## config.mk

```make
export PLATFORM = ihp-sg13g2
export DESIGN_NAME = program_sequencer
export DESIGN_NICKNAME = d
export VERILOG_FILES = /design/src/rtl/program_sequencer_pkg.sv /design/src/rtl/pc_register.sv /design/src/rtl/program_sequencer.sv
export SDC_FILE = /design/constraint.sdc
export NUM_CORES = 1
export LEC_CHECK = 0
export ABC_CLOCK_PERIOD_IN_PS = 1700
export BUFFER_PORTS_ARGS = -buffer_cell sg13g2_buf_4
export CORE_MARGIN = 20
export CORE_UTILIZATION = 59
export CTS_BUF_LIST = sg13g2_buf_4 sg13g2_buf_8
export DETAILED_ROUTE_END_ITERATION = 7
export PLACE_DENSITY = 0.89
export SLEW_MARGIN = 10
export SYNTH_ARGS = -nofsm -noshare
export SYNTH_HDL_FRONTEND = slang
export SYNTH_SLANG_ARGS = --single-unit
export TNS_END_PERCENT = 30
```

## constraint.sdc

```tcl
create_clock -name clk -period 1.7 [get_ports clk]
set_input_delay 0.085 -clock clk [delete_from_list [all_inputs] [get_ports clk]]
set_output_delay 0.085 -clock clk [all_outputs]
set_load 0.05 [all_outputs]
```

## src/rtl/program_sequencer_pkg.sv

```systemverilog
// Shared types and default widths for the program sequencer.
package program_sequencer_pkg;

    // Default geometry: 2048 x 16 program memory, 5-bit opcode in the top bits.
    localparam int unsigned DEF_ADDR_W   = 11;
    localparam int unsigned DEF_DATA_W   = 16;
    localparam int unsigned DEF_OPCODE_W = 5;

    // Opcode that stops sequencing; the halt word itself is never issued.
    localparam logic [DEF_OPCODE_W-1:0] HALT_OPCODE_DEF = 5'b00000;

    // Sequencer control states.
    typedef enum logic [1:0] {
        StIdle   = 2'b00,
        StFetch  = 2'b01,
        StIssue  = 2'b10,
        StHalted = 2'b11
    } seq_state_e;

endpackage

```

## src/rtl/pc_register.sv

```systemverilog
// Program counter: async reset, parallel load, increment with natural wrap.
module pc_register #(
    parameter int unsigned ADDR_W   = 11,
    parameter int unsigned RESET_PC = 0
) (
    input  logic              clk,
    input  logic              reset,
    input  logic              load,
    input  logic [ADDR_W-1:0] load_value,
    input  logic              incr,
    output logic [ADDR_W-1:0] pc
);

    localparam logic [ADDR_W-1:0] RESET_VAL = ADDR_W'(RESET_PC);

    // Load wins over increment; increment wraps modulo 2^ADDR_W.
    always_ff @(posedge clk or posedge reset) begin
        if (reset) begin
            pc <= RESET_VAL;
        end else if (load) begin
            pc <= load_value;
        end else if (incr) begin
            pc <= pc + 1'b1;
        end
    end

endmodule

```

## src/rtl/program_sequencer.sv

```systemverilog
// Fetch controller: owns the PC, latches instruction words from program
// memory and offers them to the datapath over a valid/ready handshake.
module program_sequencer
    import program_sequencer_pkg::*;
#(
    parameter int unsigned         ADDR_W      = DEF_ADDR_W,
    parameter int unsigned         DATA_W      = DEF_DATA_W,
    parameter int unsigned         OPCODE_W    = DEF_OPCODE_W,
    parameter logic [OPCODE_W-1:0] HALT_OPCODE = HALT_OPCODE_DEF,
    parameter int unsigned         RESET_PC    = 0,
    parameter int unsigned         CNT_W       = 16
) (
    input  logic              clk,
    input  logic              reset,
    input  logic              start,
    output logic [ADDR_W-1:0] pm_addr,
    input  logic [DATA_W-1:0] pm_data,
    output logic [DATA_W-1:0] instr,
    output logic              instr_valid,
    input  logic              instr_ready,
    input  logic              jump_en,
    input  logic [ADDR_W-1:0] jump_target,
    output logic              halted,
    output logic [CNT_W-1:0]  retired
);

    localparam logic [ADDR_W-1:0] RESET_VAL = ADDR_W'(RESET_PC);
    localparam logic [CNT_W-1:0]  CNT_MAX   = '1;

    seq_state_e state;

    logic              start_ok;
    logic              accept;
    logic              is_halt;
    logic              pc_load;
    logic              pc_incr;
    logic [ADDR_W-1:0] pc_load_value;

    // Decode handshake and control events from the current state.
    always_comb begin
        start_ok      = start && ((state == StIdle) || (state == StHalted));
        accept        = (state == StIssue) && instr_ready;
        is_halt       = (pm_data[DATA_W-1 -: OPCODE_W] == HALT_OPCODE);
        pc_load       = start_ok || (accept && jump_en);
        pc_incr       = accept && !jump_en;
        pc_load_value = start_ok ? RESET_VAL : jump_target;
    end

    pc_register #(
        .ADDR_W   (ADDR_W),
        .RESET_PC (RESET_PC)
    ) u_pc (
        .clk        (clk),
        .reset      (reset),
        .load       (pc_load),
        .load_value (pc_load_value),
        .incr       (pc_incr),
        .pc         (pm_addr)
    );

    // Sequencer FSM with registered instruction, valid, halted and retire count.
    always_ff @(posedge clk or posedge reset) begin
        if (reset) begin
            state       <= StIdle;
            instr       <= '0;
            instr_valid <= 1'b0;
            halted      <= 1'b0;
            retired     <= '0;
        end else begin
            unique case (state)
                StIdle: begin
                    if (start) begin
                        retired <= '0;
                        state   <= StFetch;
                    end
                end
                StFetch: begin
                    instr <= pm_data;
                    if (is_halt) begin
                        halted <= 1'b1;
                        state  <= StHalted;
                    end else begin
                        instr_valid <= 1'b1;
                        state       <= StIssue;
                    end
                end
                StIssue: begin
                    if (instr_ready) begin
                        instr_valid <= 1'b0;
                        state       <= StFetch;
                        if (retired != CNT_MAX) begin
                            retired <= retired + 1'b1;
                        end
                    end
                end
                StHalted: begin
                    if (start) begin
                        halted  <= 1'b0;
                        retired <= '0;
                        state   <= StFetch;
                    end
                end
                default: begin
                    state <= StIdle;
                end
            endcase
        end
    end

endmodule
```

## ihp-sg13g2_excerpts/config.mk

```make
# Excerpt of ihp-sg13g2/config.mk
# A value set with ?= is a default, which the design's own settings replace.
export DONT_USE_CELLS += \
sg13g2_lgcp_1 \
sg13g2_sighold \
sg13g2_slgcp_1 \
sg13g2_dfrbp_2
export IO_PLACER_V ?= Metal2
export IO_PLACER_H ?= Metal3
export MIN_ROUTING_LAYER    ?= Metal2
export MAX_ROUTING_LAYER    ?= Metal5
```

## ihp-sg13g2_excerpts/tech.lef

```lef
# Excerpt of ihp-sg13g2/lef/sg13g2_tech.lef
LAYER Metal1
  TYPE ROUTING ;
  DIRECTION HORIZONTAL ;
  PITCH 0.42 ;
  WIDTH 0.16 ;
END Metal1
LAYER Metal2
  TYPE ROUTING ;
  DIRECTION VERTICAL ;
  PITCH 0.48 ;
  WIDTH 0.20 ;
END Metal2
LAYER Metal3
  TYPE ROUTING ;
  DIRECTION HORIZONTAL ;
  PITCH 0.42 ;
  WIDTH 0.20 ;
END Metal3
LAYER Metal4
  TYPE ROUTING ;
  DIRECTION VERTICAL ;
  PITCH 0.48 ;
  WIDTH 0.20 ;
END Metal4
LAYER Metal5
  TYPE ROUTING ;
  DIRECTION HORIZONTAL ;
  PITCH 0.42 ;
  WIDTH 0.20 ;
END Metal5
# Excerpt of ihp-sg13g2/lef/sg13g2_stdcell.lef
SITE CoreSite
  CLASS CORE ;
  SIZE 0.48 BY 3.78 ;
END CoreSite
```

## ihp-sg13g2_excerpts/setRC.tcl

```tcl
# Excerpt of ihp-sg13g2/setRC.tcl
# kohm/um and pF/um, for estimates until the routed wires are extracted.
set_layer_rc -layer Metal2 -resistance 2.53519E-03 -capacitance 1.69121E-04
set_layer_rc -layer Metal3 -resistance 1.54329E-03 -capacitance 1.82832E-04
set_layer_rc -layer Metal4 -resistance 6.31424E-04 -capacitance 1.66454E-04
set_layer_rc -layer Metal5 -resistance 6.84051E-04 -capacitance 8.57431E-05
set_wire_rc -signal -resistance 2.07259E-03 -capacitance 1.73072E-04
set_wire_rc -clock -resistance 2.48603E-03 -capacitance 1.44812E-04
```

## ihp-sg13g2_excerpts/cells.lib

```liberty
/* Excerpt of the cell library that the flow read, with its values unchanged. It holds, for a
   selection of cell families, the type with the most total area after synthesis (run 1). Some cells
   of the worst setup path after layout (run 1) are included. Some of that path's arcs have their
   delay table, in full. Of an arc's conditions, only those that set its delay on the path are kept.
   The other tables are samples, cut to their first index points. Everything else is left out. */
/* ihp-sg13g2/lib/sg13g2_stdcell_typ_1p20V_25C.lib */
library (sg13g2_stdcell_typ_1p20V_25C) {
  delay_model : table_lookup;
  capacitive_load_unit (1,pf);
  leakage_power_unit : "1pW";
  time_unit : "1ns";
  voltage_unit : "1V";
  input_threshold_pct_fall : 50;
  input_threshold_pct_rise : 50;
  nom_temperature : 25;
  nom_voltage : 1.2;
  output_threshold_pct_fall : 50;
  output_threshold_pct_rise : 50;
  slew_lower_threshold_pct_fall : 20;
  slew_lower_threshold_pct_rise : 20;
  slew_upper_threshold_pct_fall : 80;
  slew_upper_threshold_pct_rise : 80;
  operating_conditions (sg13g2_stdcell_typ_1p20V_25C) {
    process : 1;
    temperature : 25;
    voltage : 1.2;
  }
  power_lut_template (POWER_7x7ds1) {
    variable_1 : input_transition_time;
    variable_2 : total_output_net_capacitance;
  }
  lu_table_template (TIMING_DELAY_7x7ds1) {
    variable_1 : input_net_transition;
    variable_2 : total_output_net_capacitance;
  }
  power_lut_template (passive_POWER_7x1ds1) {
    variable_1 : input_transition_time;
  }
  cell (sg13g2_a21oi_1) {
    area : 9.072;
    cell_leakage_power : 114.477;
    pin (Y) {
      direction : "output";
      function : "!((A1*A2)+B1)";
    }
    pin (A1) {
      direction : "input";
      capacitance : 0.00301392;
      rise_capacitance : 0.00298592;
      fall_capacitance : 0.00304192;
    }
    pin (A2) {
      direction : "input";
      capacitance : 0.00304949;
      rise_capacitance : 0.00309582;
      fall_capacitance : 0.00300316;
    }
    pin (B1) {
      direction : "input";
      capacitance : 0.00287829;
      rise_capacitance : 0.0029488;
      fall_capacitance : 0.00280779;
    }
  }
  cell (sg13g2_a22oi_1) {
    area : 10.8486;
    pin (Y) {
      direction : "output";
      function : "!((A1*A2)+(B1*B2))";
      timing () {
        related_pin : "A1";
        timing_sense : negative_unate;
        timing_type : combinational;
        when : "(A2 * B1)";
        cell_rise (TIMING_DELAY_7x7ds1) {
          index_1 ("0.0186, 0.0966, 0.174, 0.3294, 0.6408, 1.263, 2.5074");
          index_2 ("0.001, 0.0234, 0.039, 0.0648, 0.108, 0.18, 0.3");
          values ( \
            "0.0540753, 0.18555, 0.275741, 0.42466, 0.673304, 1.08868, 1.77972", \
            "0.082028, 0.218856, 0.30942, 0.458536, 0.708053, 1.12288, 1.8149", \
            "0.0986505, 0.246579, 0.337953, 0.48735, 0.737021, 1.15301, 1.84438", \
            "0.11957, 0.295256, 0.392474, 0.545019, 0.79541, 1.21098, 1.90293", \
            "0.143134, 0.372397, 0.485575, 0.65223, 0.911946, 1.33081, 2.02332", \
            "0.166266, 0.481339, 0.623826, 0.822824, 1.11447, 1.55669, 2.25885", \
            "0.194289, 0.6241, 0.817698, 1.07641, 1.43095, 1.94219, 2.70033" \
          );
        }
      }
    }
    pin (A1) {
      direction : "input";
      capacitance : 0.00310361;
      rise_capacitance : 0.00308057;
      fall_capacitance : 0.00312665;
    }
    pin (A2) {
      direction : "input";
      capacitance : 0.00309569;
      rise_capacitance : 0.00314706;
      fall_capacitance : 0.00304433;
    }
    pin (B1) {
      direction : "input";
      capacitance : 0.00303787;
      rise_capacitance : 0.00317505;
      fall_capacitance : 0.0029007;
    }
    pin (B2) {
      direction : "input";
      capacitance : 0.00301539;
      rise_capacitance : 0.00307879;
      fall_capacitance : 0.002952;
    }
  }
  cell (sg13g2_dfrbpq_1) {
    area : 48.9888;
    cell_leakage_power : 510.516;
    pin (Q) {
      direction : "output";
      function : "IQ";
      timing () {
        related_pin : "CLK";
        timing_sense : non_unate;
        timing_type : rising_edge;
        cell_rise (TIMING_DELAY_7x7ds1) {
          index_1 ("0.0186, 0.0966, 0.174, 0.3294, 0.6408, 1.263, 2.5074");
          index_2 ("0.001, 0.0234, 0.039, 0.0648, 0.108, 0.18, 0.3");
          values ( \
            "0.156312, 0.221556, 0.264872, 0.336742, 0.456284, 0.655461, 0.98727", \
            "0.193883, 0.259702, 0.303134, 0.374646, 0.494267, 0.693571, 1.02603", \
            "0.219552, 0.28525, 0.328671, 0.400172, 0.519756, 0.718981, 1.05283", \
            "0.258003, 0.323679, 0.367198, 0.438686, 0.558207, 0.75734, 1.0894", \
            "0.313349, 0.378983, 0.422406, 0.494019, 0.613563, 0.812697, 1.14462", \
            "0.389671, 0.455303, 0.498808, 0.570266, 0.689911, 0.889149, 1.22102", \
            "0.492522, 0.55849, 0.601935, 0.673454, 0.793027, 0.992345, 1.32417" \
          );
        }
      }
    }
    pin (CLK) {
      direction : "input";
      capacitance : 0.00276968;
      rise_capacitance : 0.00296935;
      fall_capacitance : 0.00253673;
      internal_power () {
        rise_power (passive_POWER_7x1ds1) {
          index_1 ("0.0186, 0.0966, 0.174");
          values ( \
            "0.0110468, 0.0106605, 0.0106869" \
          );
        }
      }
    }
    pin (D) {
      direction : "input";
      capacitance : 0.00141962;
      rise_capacitance : 0.00140953;
      fall_capacitance : 0.00142972;
    }
    pin (RESET_B) {
      direction : "input";
      capacitance : 0.00508666;
      rise_capacitance : 0.00509659;
      fall_capacitance : 0.00507838;
    }
    ff (IQ,IQN) {
      clear : "RESET_B'";
      clocked_on : "CLK";
      next_state : "D";
    }
  }
  cell (sg13g2_mux2_1) {
    area : 18.144;
    cell_leakage_power : 246.339;
    pin (X) {
      direction : "output";
      function : "(!S*A0)+(S*A1)";
      internal_power () {
        related_pin : "S";
        rise_power (POWER_7x7ds1) {
          index_1 ("0.0186, 0.0966");
          index_2 ("0.001, 0.0234");
          values ( \
            "0.00907677, 0.00945737", \
            "0.00898543, 0.00934673" \
          );
        }
      }
    }
    pin (A0) {
      direction : "input";
      capacitance : 0.00278055;
      rise_capacitance : 0.00282301;
      fall_capacitance : 0.00273808;
    }
    pin (A1) {
      direction : "input";
      capacitance : 0.00288461;
      rise_capacitance : 0.0029269;
      fall_capacitance : 0.00284232;
    }
    pin (S) {
      direction : "input";
      capacitance : 0.00505031;
      rise_capacitance : 0.00509659;
      fall_capacitance : 0.00500403;
    }
  }
  cell (sg13g2_nand2_1) {
    area : 7.2576;
    cell_leakage_power : 81.2456;
    pin (Y) {
      direction : "output";
      function : "!(A*B)";
    }
    pin (A) {
      direction : "input";
      capacitance : 0.00288593;
      rise_capacitance : 0.00292764;
      fall_capacitance : 0.00284422;
    }
    pin (B) {
      direction : "input";
      capacitance : 0.00297812;
      rise_capacitance : 0.00309603;
      fall_capacitance : 0.0028602;
    }
  }
  cell (sg13g2_o21ai_1) {
    area : 9.072;
    cell_leakage_power : 126.64;
    pin (Y) {
      direction : "output";
      function : "!((A1+A2)*B1)";
      timing () {
        related_pin : "A2";
        timing_sense : negative_unate;
        timing_type : combinational;
        cell_fall (TIMING_DELAY_7x7ds1) {
          index_1 ("0.0186, 0.0966, 0.174, 0.3294, 0.6408, 1.263, 2.5074");
          index_2 ("0.001, 0.0234, 0.039, 0.0648, 0.108, 0.18, 0.3");
          values ( \
            "0.0393224, 0.133673, 0.19786, 0.304057, 0.481726, 0.777599, 1.27088", \
            "0.0625656, 0.168741, 0.233757, 0.340186, 0.518086, 0.81456, 1.30742", \
            "0.0752713, 0.197652, 0.26575, 0.373535, 0.551716, 0.848064, 1.34173", \
            "0.0903018, 0.244209, 0.320506, 0.435625, 0.617644, 0.914489, 1.40805", \
            "0.105905, 0.314431, 0.408094, 0.540585, 0.739224, 1.04678, 1.54334", \
            "0.119384, 0.412472, 0.536391, 0.703169, 0.938571, 1.28172, 1.80436", \
            "0.127418, 0.532428, 0.707497, 0.935265, 1.23622, 1.65535, 2.25106" \
          );
        }
      }
    }
    pin (A1) {
      direction : "input";
      capacitance : 0.00337155;
      rise_capacitance : 0.00346418;
      fall_capacitance : 0.00327892;
    }
    pin (A2) {
      direction : "input";
      capacitance : 0.0033406;
      rise_capacitance : 0.00352754;
      fall_capacitance : 0.00315366;
    }
    pin (B1) {
      direction : "input";
      capacitance : 0.00320963;
      rise_capacitance : 0.00329962;
      fall_capacitance : 0.00311964;
    }
  }
}
```

# == Word level (Yosys, flattened, before mapping) ==
# Index checks and enable logic that the tools add are counted.
# word_totals
out_inout_bits,45
register_bits,47
in_bits,32
word_cells,53
# op_classes
reduce_logical,18
n_mux,17
n_eq_ne,10
addsub,2
# ops
op,n
two-way mux 16 bit,3
two-way mux 11 bit,3
one-hot mux 16 bit (2 select lines),1
adder 16 x 1 -> 16 bit (second input constant),1
!= test 16 bit (second input constant),1
adder 11 x 1 -> 11 bit (second input constant),1
!= test 2 bit (second input constant),4
nonzero test 2 bit,4
one-hot mux 2 bit (3 select lines),1
AND reduction 3 bit,2
logical NOT 5 bit,1
two-way mux 1 bit,5
equality test 2 bit (second input constant),2
logical AND 1 bit,4
two-way mux 2 bit,2
!= test 2 x 1 -> 1 bit (second input constant),2
one-hot mux 1 bit (2 select lines),2
AND reduction 4 bit,1
equality test 2 x 1 -> 1 bit (second input constant),1
logical NOT 2 bit,1
logical OR 1 bit,2
AND reduction 2 bit,1
OR reduction 2 bit,1
logical NOT 1 bit,1

# == Longest topological paths before layout ==
# Gate-level depths: netlist (run 1).
# depth
word_depth,5
ltp_mapped,7
mapped_depth_nobuf,4

# == Cells and area by module ==
# Synthesis (run 1) repeated with hierarchy kept, for this count alone.
# hier_totals
hier_cells,243
hier_area_um2,4336.2
# by_module_without_submodules
mod,seq_area_each_um2,area_per_inst_um2,instances,cells_each
program_sequencer,1763.6,3271.2,1,181
pc_register,538.9,1065.1,1,62

# == Least setup slack after synthesis (run 1) ==
# Ideal clock, no wire load.
# synth_path
kind,register -> register
start,reg retired[5]
end,reg retired[4]
slack_ns,0.348
stages_incl_launch_ff,6
n_path_buf,1
setup_time_ns,0.128
arrival_ns,1.225
required_time_ns,1.572
period_less_slack_ns,1.352
cell_sequence,dfrbpq_1 > nand3_1 > nor4_2 > a22oi_1 > buf_4 > o21ai_1
# synth_between
elab_chain_len,3
# synth_rtl
element,line_no,source
start: declaration,program_sequencer.sv:24,output logic [CNT_W-1:0] retired
start signal: assignment,program_sequencer.sv:92,retired <= retired + 1'b1;
!= test 16 bit,program_sequencer.sv:91,if (retired != CNT_MAX) begin
!= test 2 x 1 -> 1 bit (no source line),-,
AND reduction 4 bit (no source line),-,
# Every way passes these cells.
# A chain may end at the register's enable or synchronous reset.

# == Worst setup path in the final report (run 1) ==
# layout_path
start,reg state[0]
end,reg retired[1]
# layout_between
elab_chain_len,4
elab_cells_between_ends,10
cone_classes,5 x eq/ne; 1 x mux; 4 x reduce/logical
# layout_rtl
element,line_no,source
start: declaration,program_sequencer.sv:30,seq_state_e state;
start signal: assignment,program_sequencer.sv:64,state <= StIdle;
start signal: assignment,program_sequencer.sv:74,state <= StFetch;
start signal: assignment,program_sequencer.sv:81,state <= StHalted;
equality test 2 bit / logical NOT 2 bit (equally long branches),program_sequencer.sv:70,unique case (state)
OR reduction 2 bit (no source line),-,
!= test 2 x 1 -> 1 bit (no source line) / nonzero test 2 bit (equally long branches),-,
AND reduction 4 bit (no source line),-,
# Parallel ways exist; a longest one is shown, timed or not.

# == The excerpt's cells in the synthesized netlist (run 1) ==
# synth_cells_by_type
cell_type,n,total_area_um2
dfrbpq_1,47,2302.5
mux2_1,21,381.0
o21ai_1,23,208.7
nand2_1,23,166.9
a21oi_1,17,154.2
a22oi_1,13,141.0
types not in the excerpt (24),137,1281.0
all cells,281,4635.3

# == Cell delays on the worst setup path of the routed design (run 1) ==
# With extracted wires. A load is pins plus wire; the timer also models wire resistance, so a delay can differ from the table's value at that load.
# layout_launch
kind,register -> register
launch_clk_at_ns,0.2356
# layout_arcs
cell_type,pins,edge_in_out,input_wire_delay_ns,input_slew_ns,load_pF,cell_delay_ns
dfrbpq_1,CLK to Q,rise to rise,0.0000,0.0525,0.0330,0.2648
xnor2_1,B to Y,rise to rise,0.0002,0.1393,0.0209,0.2183
a21oi_1,A2 to Y,rise to fall,0.0002,0.2061,0.0188,0.1938
a22oi_1,A1 to Y,fall to rise,0.0003,0.1444,0.0401,0.3332
buf_1,A to X,rise to rise,0.0008,0.3610,0.0300,0.2254
o21ai_1,A2 to Y,rise to fall,0.0006,0.1298,0.0028,0.0770
# layout_path_end
arrival_ns,1.5502
required_time_ns,1.8140
slack_ns,0.2637

==> impl_results.rst, run 1 <==
.. list-table::
   :header-rows: 1

   * - Metric
     - Value
   * - Status
     - finished, final reports clean
   * - DR vias
     - roughly 2500
   * - Num tapcells
     - 0
   * - Number of instances in the synthesized netlist
     - between 200 and 300
   * - DR pass1 iterations
     - 4
   * - Highest routed metal layer
     - Metal5
   * - Clock Skews
     - around 0.0099 ns
   * - Clock Pin Slew Worst Setup and Hold Paths
     - 0.05 ns
   * - Layout cell share with drive strength beyond 1
     - 23.5%
   * - DR iter-0 viols
     - 273
   * - Unrepaired setup endpoints after global routing
     - no
   * - Number of clock sinks
     - 47
   * - Mean Syn Cell Area
     - ~16 um2
   * - Worst relative slew slack
     - 85.6%
   * - Number of inserted filler cells in the final layout
     - 282
   * - Critical path startpoint
     - state[0]$_DFFE_PP0P_
   * - Pins over their fanout limit
     - 0
   * - Max Clk Rate
     - 696 MHz
   * - Post-detailed-routing wire length
     - 10.5 mm
   * - Detail Route Metal3 WL
     - between 4 and 5 mm
   * - Min-delay worst type
     - input pin to flip-flop
   * - Class of the most critical setup path
     - flip-flop to flip-flop
   * - Count of different cell masters after synthesis
     - 30
   * - Leakage power of the design
     - 135 nW
   * - Post-DP HPWL
     - 8.48 mm
   * - Power density normalized to cell area
     - just over 800 nW/um2
   * - Part of the cycle the worst path needs
     - a little over four fifths
   * - Area of the core
     - 7340 um2
   * - Clock network latency to the later pin of the worst-skew pair
     - 0.24 ns
   * - Die height
     - 129 um
   * - Seq cells post-synth
     - 47
   * - Worst-case clock buffer depth
     - 2
   * - Global Route Usage Sum
     - under 10%
   * - # DRC
     - 0
   * - Depth of the CTS H-tree
     - 3
   * - Transition time at the pin with the least slew margin
     - 0.361 ns
   * - Metal2 Wirelength
     - 5.56 mm
   * - Starting utilization of the core area
     - 63.1%
   * - Via count of the first global-routing pass
     - 2433
   * - Final Cell Area
     - around 6000 um2
   * - Required time of the critical path
     - 1.81 ns
   * - Final Hold Fails
     - 0
   * - Critical path arrival
     - 1.55 ns
   * - Root buffer cell
     - sg13g2_buf_4
   * - Number of antenna violations at the first check in global routing
     - 0
   * - Post-route setup TNS
     - 0 ns
   * - Instance area at placement
     - roughly 5800 um2
   * - Ranking of synthesized cells by area
     - sg13g2_dfrbpq_1 (50%), sg13g2_mux2_1 (8.2%), sg13g2_o21ai_1 (4.5%), sg13g2_nand2_1 (3.6%), sg13g2_a21oi_1 (3.3%)
   * - Cell with the biggest individual delay on the critical path
     - sg13g2_a22oi_1
   * - Antenna Nets Post-Route
     - 0
   * - Max-Cap Viols
     - 0
   * - Area delta synth->final
     - 28.5%
   * - Family with the most delay on the worst path
     - compound AO/OA/AOI/OAI gates
   * - CTS Hold Bufs
     - 0
   * - Global-route wire length before repair
     - 16.2 mm
   * - Grt ovf
     - 0
   * - Netlist area before placement
     - ~4600 um2
   * - Num rows
     - 22
   * - Quantity of gates resized following cts
     - 0
   * - Setup slack, reg-to-reg
     - 0.26 ns
   * - Proportion of netlist area held by the largest area contributor
     - just under 50%
   * - Share of the yosys chip area belonging to registers
     - 49.7%
   * - Metal4 wirelength from detailed routing
     - 508 um
   * - Start point of the worst hold path
     - jump_target[4]
   * - Total clock buffers created by CTS
     - 9
   * - Worst path buffer plus inverter count
     - 1
   * - Critical path cell sequence
     - xnor2_1 -> a21oi_1 -> a22oi_1 -> buf_1 -> o21ai_1
   * - Setup bufs post-CTS
     - 0
   * - Largest driver fanout on the critical path
     - 8
   * - Final Max Tran Viols
     - 0
   * - Port Buffer Count
     - 76
   * - Largest net degree at the start of global routing
     - 9
   * - Clock tree from TritonCTS
     - built
   * - Max stage delay on crit path
     - 0.33 ns
   * - Worst Setup End Kind
     - flip-flop
   * - I/O pin cnt
     - 77
   * - Average routed wire per standard cell
     - 27.8 um
   * - Crit path time final
     - about 1.4 ns
   * - Horizontal die dimension
     - 129 um
   * - Gpl congestion
     - 0.509
   * - Library cell with the largest summed area after synthesis
     - sg13g2_dfrbpq_1
   * - Crit path launch type
     - flip-flop
   * - Number of nets in the finished design
     - 412
   * - Beginning of the worst register-to-register path
     - state[0]$_DFFE_PP0P_
   * - ANT cells
     - 0
   * - Maximum ir drop on the vdd rail
     - 13.5 mV
   * - Total of warnings raised by yosys
     - 1
   * - Nets in the synthesized netlist
     - 313
   * - Total die area
     - between 15000 and 20000 um2
   * - Average vias per placed instance
     - 6.62
   * - Final count of negative-setup-slack endpoints
     - 0
routing by layer:
metal / vias to the layer above / track usage, %
Metal1: 1239 / -
Metal3: 101 / 12.5
Metal4: 2 / 0
Metal2: 1168 / 24.1
Metal5: - / 0
synthesized netlist by cell type:
cell,number
sg13g2_nand4_1,11
sg13g2_mux2_1,21
sg13g2_a21oi_1,17
sg13g2_nor2_1,14
sg13g2_xnor2_1,1
sg13g2_a221oi_1,4
sg13g2_nor3_1,7
sg13g2_nor4_2,1
sg13g2_nor4_1,5
sg13g2_or3_2,2
sg13g2_buf_4,1
sg13g2_buf_1,12
sg13g2_and2_1,8
sg13g2_or3_1,1
sg13g2_nand3_1,12
sg13g2_or2_1,2
sg13g2_nand3b_1,2
sg13g2_dfrbpq_1,47
sg13g2_o21ai_1,23
sg13g2_nand2b_1,11
sg13g2_and3_1,1
sg13g2_inv_1,21
sg13g2_nand2_1,23
sg13g2_or4_1,3
sg13g2_nor2b_1,5
sg13g2_mux2_2,1
sg13g2_and4_1,3
sg13g2_a21o_1,5
sg13g2_buf_2,4
sg13g2_a22oi_1,13
cells by family (layout without fill, tap and decap cells):
group | Yosys count | after routing | synth area share [%]
AND/OR/NAND/NOR | 111 | 111 | 22.4
AO/OA/AOI/OAI | 62 | 62 | 13.5
flip-flops | 47 | 47 | 49.7
buffers and inverters | 38 | 136 | 5.44
multiplexers | 22 | 22 | 8.65
XOR/XNOR | 1 | 1 | 0.313
power by group:
part           total (mW)  switching [mW]  internal [mW]
sequential           2.34           0.252           2.09
combinational        2.10            1.27          0.830
clock               0.440           0.244          0.197
total                4.88            1.76           3.12
placed cells by master, fill, tap and decap left out, drive strengths merged:
cell type    netlist  layout
dlygate4sd3        0       1
inv               21      22
a21oi             17      17
mux2              22      22
nand3b             2       2
nand2b            11      11
buf               17     113
and4               3       3
nor2b              5       5
nor4               6       6
a221oi             4       4
nor3               7       7
nor2              14      14
nand4             11      11
dfrbpq            47      47
xnor2              1       1
o21ai             23      23
or4                3       3
a22oi             13      13
or3                3       3
a21o               5       5
and3               1       1
and2               8       8
nand3             12      12
nand2             23      23
or2                2       2
layout make-up:
| class | count | area (um2) | area share (%) |
|---|---|---|---|
| sequential | 47 | 2300 | 38.7 |
| multi-input combinational | 196 | 2080 | 34.9 |
| timing repair buffer | 105 | 1320 | 22.2 |
| clock buffer | 9 | 131 | 2.19 |
| inverter | 21 | 114 | 1.92 |
| clock inverter | 1 | 5.44 | 0.0914 |
worst min-delay path, stage by stage:
cell,delay [ns]
sg13g2_buf_4,0.06
sg13g2_nand2_1,0.03
sg13g2_o21ai_1,0.04
metrics by stage:
stage / hold WS [ns] / std cells / setup slack, ns / total power [mW] / utilization (%)
finish: 0.0201 / 379 / 0.264 / 4.88 / 81.1
global route: 0.00839 / 379 / 0.167 / 5.09 / 81.1
CTS: 0.00286 / 378 / 0.298 / 4.89 / 80.9
detailed placement: 0.247 / 368 / 0.316 / 4.46 / 79.0
global placement: 0.246 / 368 / 0.380 / 4.40 / 79.0
floorplan: 0.181 / 281 / 0.348 / 3.69 / -
sequential cells by signal (all words and copies together), names as in the netlist:
signal       cells
instr_valid      1
retired         16
state            2
halted           1
instr           16
u_pc.pc         11
path summary, 6_finish.rpt:
| path | endpoint | depth (start not counted) |
|---|---|---|
| hold reg to reg | retired[15]$_DFFE_PP0P_ | 2 |
| setup reg to reg | retired[1]$_DFFE_PP0P_ | 5 |
| min in group asynchronous | retired[2]$_DFFE_PP0P_ | 2 |
| max in group asynchronous | u_pc.pc[6]$_DFFE_PP0P_ | 4 |
| hold / removal | u_pc.pc[4]$_DFFE_PP0P_ | 3 |
| setup / recovery | retired[1]$_DFFE_PP0P_ | 5 |
Power figures use the tool's default switching activity.
==> inputs of run 2 (changes only) <==
--- a/config.mk
+++ b/config.mk
@@ -5,13 +5,14 @@
 export SDC_FILE = /design/constraint.sdc
 export NUM_CORES = 1
 export LEC_CHECK = 0
-export ABC_CLOCK_PERIOD_IN_PS = 1700
+export ABC_AREA = 1
+export ABC_CLOCK_PERIOD_IN_PS = 1380
 export BUFFER_PORTS_ARGS = -buffer_cell sg13g2_buf_4
 export CORE_MARGIN = 20
-export CORE_UTILIZATION = 59
+export CORE_UTILIZATION = 54
 export CTS_BUF_LIST = sg13g2_buf_4 sg13g2_buf_8
 export DETAILED_ROUTE_END_ITERATION = 7
-export PLACE_DENSITY = 0.89
+export PLACE_DENSITY = 0.83
 export SLEW_MARGIN = 10
 export SYNTH_ARGS = -nofsm -noshare
 export SYNTH_HDL_FRONTEND = slang
==> constraint.sdc (replaced) <==
create_clock -name clk -period 1.38 [get_ports clk]
set_input_delay 0.069 -clock clk [delete_from_list [all_inputs] [get_ports clk]]
set_output_delay 0.069 -clock clk [all_outputs]
set_load 0.05 [all_outputs]
==> run 2 against run 1 <==
The flow now finishes with violations (setup timing). Via count down 6.5%. Count of clock-buffer cells in the layout stayed put. Synthesized cell count increased by 2.1%. Clock power up 29%. Sequential share of layout area is 1.4 points lower. Total power grew 18%. Critical path type unchanged. Highest routed layer is now Metal4.
==> impl_results.rst, run 2 <==
.. list-table::
   :header-rows: 1

   * - Metric
     - Value
   * - Net Sw Frac
     - 35.3% (-0.79 points)
   * - Total of warnings raised by yosys
     - 1 (unchanged)
   * - Ranking of synthesized cells by area
     - sg13g2_dfrbpq_1 (52%), sg13g2_nand2_1 (5.6%), sg13g2_inv_1 (5.5%), sg13g2_nand2_2 (5.4%), sg13g2_mux2_1 (5.3%)
   * - Final Max Tran Viols
     - 0 (unchanged)
   * - Mean Syn Cell Area
     - 15.5 um2 (-6.3%)
   * - Layout cell share with drive strength beyond 1
     - 31.9% (+8.4 points)
   * - Netlist area before placement
     - 4440 um2 (-4.3%)
   * - Clock Pin Slew Worst Setup and Hold Paths
     - 0.05 ns (about the same)
   * - Starting utilization of the core area
     - 56.6% (-6.5 points)
   * - Maximum ir drop on the vdd rail
     - 19.4 mV (+44%)
   * - Final Cell Area
     - 6210 um2 (+4.2%)
   * - Max stage delay on crit path
     - 0.19 ns (-0.14 ns)
   * - Post-route setup TNS
     - -2.03 ns (-2.03 ns)
   * - Part of the cycle the worst path needs
     - 111% (+27 points)
   * - Horizontal die dimension
     - 131 um (+1.6%)
   * - Grt ovf
     - 0 (unchanged)
   * - Die height
     - 131 um (+1.6%)
   * - ANT cells
     - 0 (unchanged)
   * - Worst path buffer plus inverter count
     - 2 (+1)
   * - Start point of the worst hold path
     - pm_data[12]
   * - Largest net degree at the start of global routing
     - 9 (unchanged)
   * - Port Buffer Count
     - 76 (unchanged)
   * - Number of inserted filler cells in the final layout
     - 337 (+20%)
   * - Area delta synth->final
     - 39.9%
   * - Worst relative slew slack
     - 86.7% (+1.1 points)
   * - Most used cell, CP
     - sg13g2_nand2_2
   * - Instance area at placement
     - 5910 um2 (+1.9%)
   * - Nets in the synthesized netlist
     - 319 (+1.9%)
   * - Failing checks
     - setup timing
   * - Clock tree from TritonCTS
     - built
   * - Most common flop cell mapped by yosys
     - sg13g2_dfrbpq_1
   * - Antenna Nets Post-Route
     - 0 (unchanged)
   * - Average vias per placed instance
     - 5.42 (-18%)
   * - Pins over their fanout limit
     - 0 (unchanged)
   * - Net Switching
     - 2.04 mW (+16%)
   * - Clock Skews
     - 0.00697 ns (-0.00298 ns)
   * - Cell with the biggest individual delay on the critical path
     - sg13g2_dfrbpq_2
   * - Share of the yosys chip area belonging to registers
     - 51.9% (+2.2 points)
   * - Min-delay worst type
     - input pin to flip-flop
   * - Worst-case clock buffer depth
     - 2 (unchanged)
   * - Top cells by instance count after synthesis
     - sg13g2_dfrbpq_1 (47), sg13g2_inv_1 (45), sg13g2_nand2_1 (34), sg13g2_nor2_1 (29), sg13g2_nand3_1 (23)
   * - Most frequent standard cell in the layout excluding fill and tap cells
     - sg13g2_buf_4
   * - Combinational Power Share
     - 44.1% (+1.1 points)
   * - Critical path cell sequence
     - nand2_2 -> nor3_2 -> nand4_1 -> nor3_2 -> nand4_1 -> nor3_2 -> nand4_1 -> buf_1 -> nand2_2 -> buf_2 -> nand2_2 -> nand2_2
   * - Setup slack after layout
     - -0.157 ns (-0.421 ns)
   * - Final Power
     - 5.78 mW (+18%)
   * - Library cell with the highest instance count after synthesis
     - sg13g2_dfrbpq_1
   * - Average routed wire per standard cell
     - 22.2 um (-20%)
   * - Depth of the CTS H-tree
     - 3 (unchanged)
   * - Internal power
     - 3.74 mW (+20%)
   * - Hold slack
     - 0.0264 ns (+0.00630 ns)
   * - Post-detailed-routing wire length
     - 9.62 mm (-8.7%)
   * - Gpl congestion
     - 0.528 (+3.7%)
   * - Num tapcells
     - 0 (unchanged)
   * - Via count of the first global-routing pass
     - 2409 (-0.99%)
   * - Global Route Usage Sum
     - 7.95% (-0.87 points)
   * - Total clock buffers created by CTS
     - 9 (unchanged)
   * - Area of the core
     - 7850 um2 (+6.8%)
   * - Max-Cap Viols
     - 0 (unchanged)
   * - Depth of the worst register-to-register path
     - 12 (+7)
   * - Setup slack, reg-to-reg
     - -0.16 ns (-0.42 ns)
   * - Endpoint of the worst setup timing path
     - retired[10]$_DFFE_PP0P_
   * - Count of different cell masters after synthesis
     - 21 (-30%)
   * - Clock network latency to the later pin of the worst-skew pair
     - 0.23 ns (about the same)
   * - Critical path startpoint
     - retired[1]$_DFFE_PP0P_
   * - Beginning of the worst register-to-register path
     - retired[1]$_DFFE_PP0P_
   * - Class of the most critical setup path
     - flip-flop to flip-flop
   * - Total die area
     - 17100 um2 (+3.2%)
   * - Worst setup slack before clock tree synthesis
     - -0.141 ns (-0.457 ns)
   * - Placed instance count
     - 410 (+11%)
   * - Required time of the critical path
     - 1.49 ns (-0.32 ns)
   * - Number of instances in the synthesized netlist
     - 287 (+2.1%)
   * - # DRC
     - 0 (unchanged)
   * - Final count of negative-setup-slack endpoints
     - 15 (+15)
   * - Post-DP HPWL
     - 7.75 mm (-8.7%)
   * - Max Clk Rate
     - 651 MHz (-6.6%)
   * - Library cell with the largest summed area after synthesis
     - sg13g2_dfrbpq_1
   * - I/O pin cnt
     - 77 (unchanged)
   * - DR vias
     - 2348 (-6.5%)
   * - Final Hold Fails
     - 0 (unchanged)
   * - Unrepaired setup endpoints after global routing
     - yes
   * - Power density normalized to cell area
     - 931 nW/um2 (+14%)
   * - Top flop regs
     - instr x16, retired x16, u_pc.pc x11
   * - Crit Reg-Reg Endpoint
     - retired[10]$_DFFE_PP0P_
   * - DR pass1 iterations
     - 4 (unchanged)
   * - Crit path launch type
     - flip-flop
   * - Worst path depth
     - 12 (+7)
   * - Root buffer cell
     - sg13g2_buf_4
   * - Critical path arrival
     - 1.65 ns (+0.10 ns)
   * - Transition time at the pin with the least slew margin
     - 0.333 ns (-0.0284 ns)
   * - Number of antenna violations at the first check in global routing
     - 0 (unchanged)
   * - Status
     - finished, violations left
   * - Final standard cell count with taps included and fillers excluded
     - 433 (+14%)
   * - DR iter-0 viols
     - 128 (-53%)
   * - Number of clock sinks
     - 47 (unchanged)
   * - Largest driver fanout on the critical path
     - 4 (-4)
   * - Global-route wire length before repair
     - 15.2 mm (-5.7%)
   * - Proportion of netlist area held by the largest area contributor
     - 51.9% (+2.2 points)
   * - Core occupancy in the finished layout
     - 79.1% (-2.0 points)
   * - Seq cells post-synth
     - 47 (unchanged)
   * - Crit path time final
     - 1.54 ns (+0.101 ns)
   * - Number of nets in the finished design
     - 460 (+12%)
   * - Part of the power in the clock network
     - 9.9% (+0.9 points)
   * - Commonest non-fill, non-tap cells in the layout
     - sg13g2_buf_4 (85), sg13g2_buf_1 (54), sg13g2_inv_1 (51)
   * - Num rows
     - 23 (+4.5%)
   * - Worst Setup End Kind
     - flip-flop
   * - Reg power frac
     - 46.1% (-1.9 points)
   * - Leakage power of the design
     - 151 nW (+11%)
   * - Family with the most delay on the worst path
     - simple AND/OR/NAND/NOR gates
[run 2: worst min-delay path by stage]
stage | end | depth (start not counted)
after detailed placement | halted$_DFFE_PP0P_ | 2
final | instr[12]$_DFFE_PP0P_ | 3
after global routing | instr[4]$_DFFE_PP0P_ | 2
after CTS | instr[12]$_DFFE_PP0P_ | 3
after floorplan | halted$_DFFE_PP0P_ | 1
after global placement | halted$_DFFE_PP0P_ | 2
[run 2: tightest hold or removal path: stages]
cell	delay (ns)
sg13g2_buf_4	0.06
sg13g2_inv_1	0.04
sg13g2_a21oi_1	0.06
[run 2: final cells by class]
| type | instances | area, um2 | area share (%) |
|---|---|---|---|
| clock inverters | 7 | 38.1 | 0.614 |
| flip-flops and latches | 47 | 2310 | 37.2 |
| multi-input cells | 185 | 1850 | 29.7 |
| repair buffers | 140 | 1640 | 26.4 |
| inverters | 45 | 247 | 3.98 |
| clock buffers | 9 | 131 | 2.10 |
[run 2: repair_timing]
item                       CTS  global route
setup endpoints to repair   17            25
gates resized for setup      6            12
hold endpoints to repair     1             0
hold buffers                 1             0
pin swaps                    1             1
setup buffers                4             3
[run 2: routing by layer]
layer,GRT usage (%),wire length (um),up-vias
Metal5,0,0,-
Metal4,0,340,0
Metal3,11.1,3800,71
Metal2,22.1,5480,1016
Metal1,-,-,1261
[run 2: power groups by stage]
stage	logic [mW]	registers (mW)	clock network, mW
final	2.55	2.66	0.569
after global routing	2.74	2.69	0.632
after CTS	2.54	2.66	0.583
after detailed placement	2.52	2.68	0
after global placement	2.46	2.67	0
after floorplan	0.890	3.34	0
[run 2: cell families after synthesis]
| group | share of synthesized area, % |
|---|---|
| AOI/OAI and AO/OA | 8.45 |
| xor gates and xnor gates | 0.327 |
| buffers and inverters | 7.85 |
| DFF | 51.9 |
| muxes | 5.32 |
| and+or+nand+nor | 26.2 |
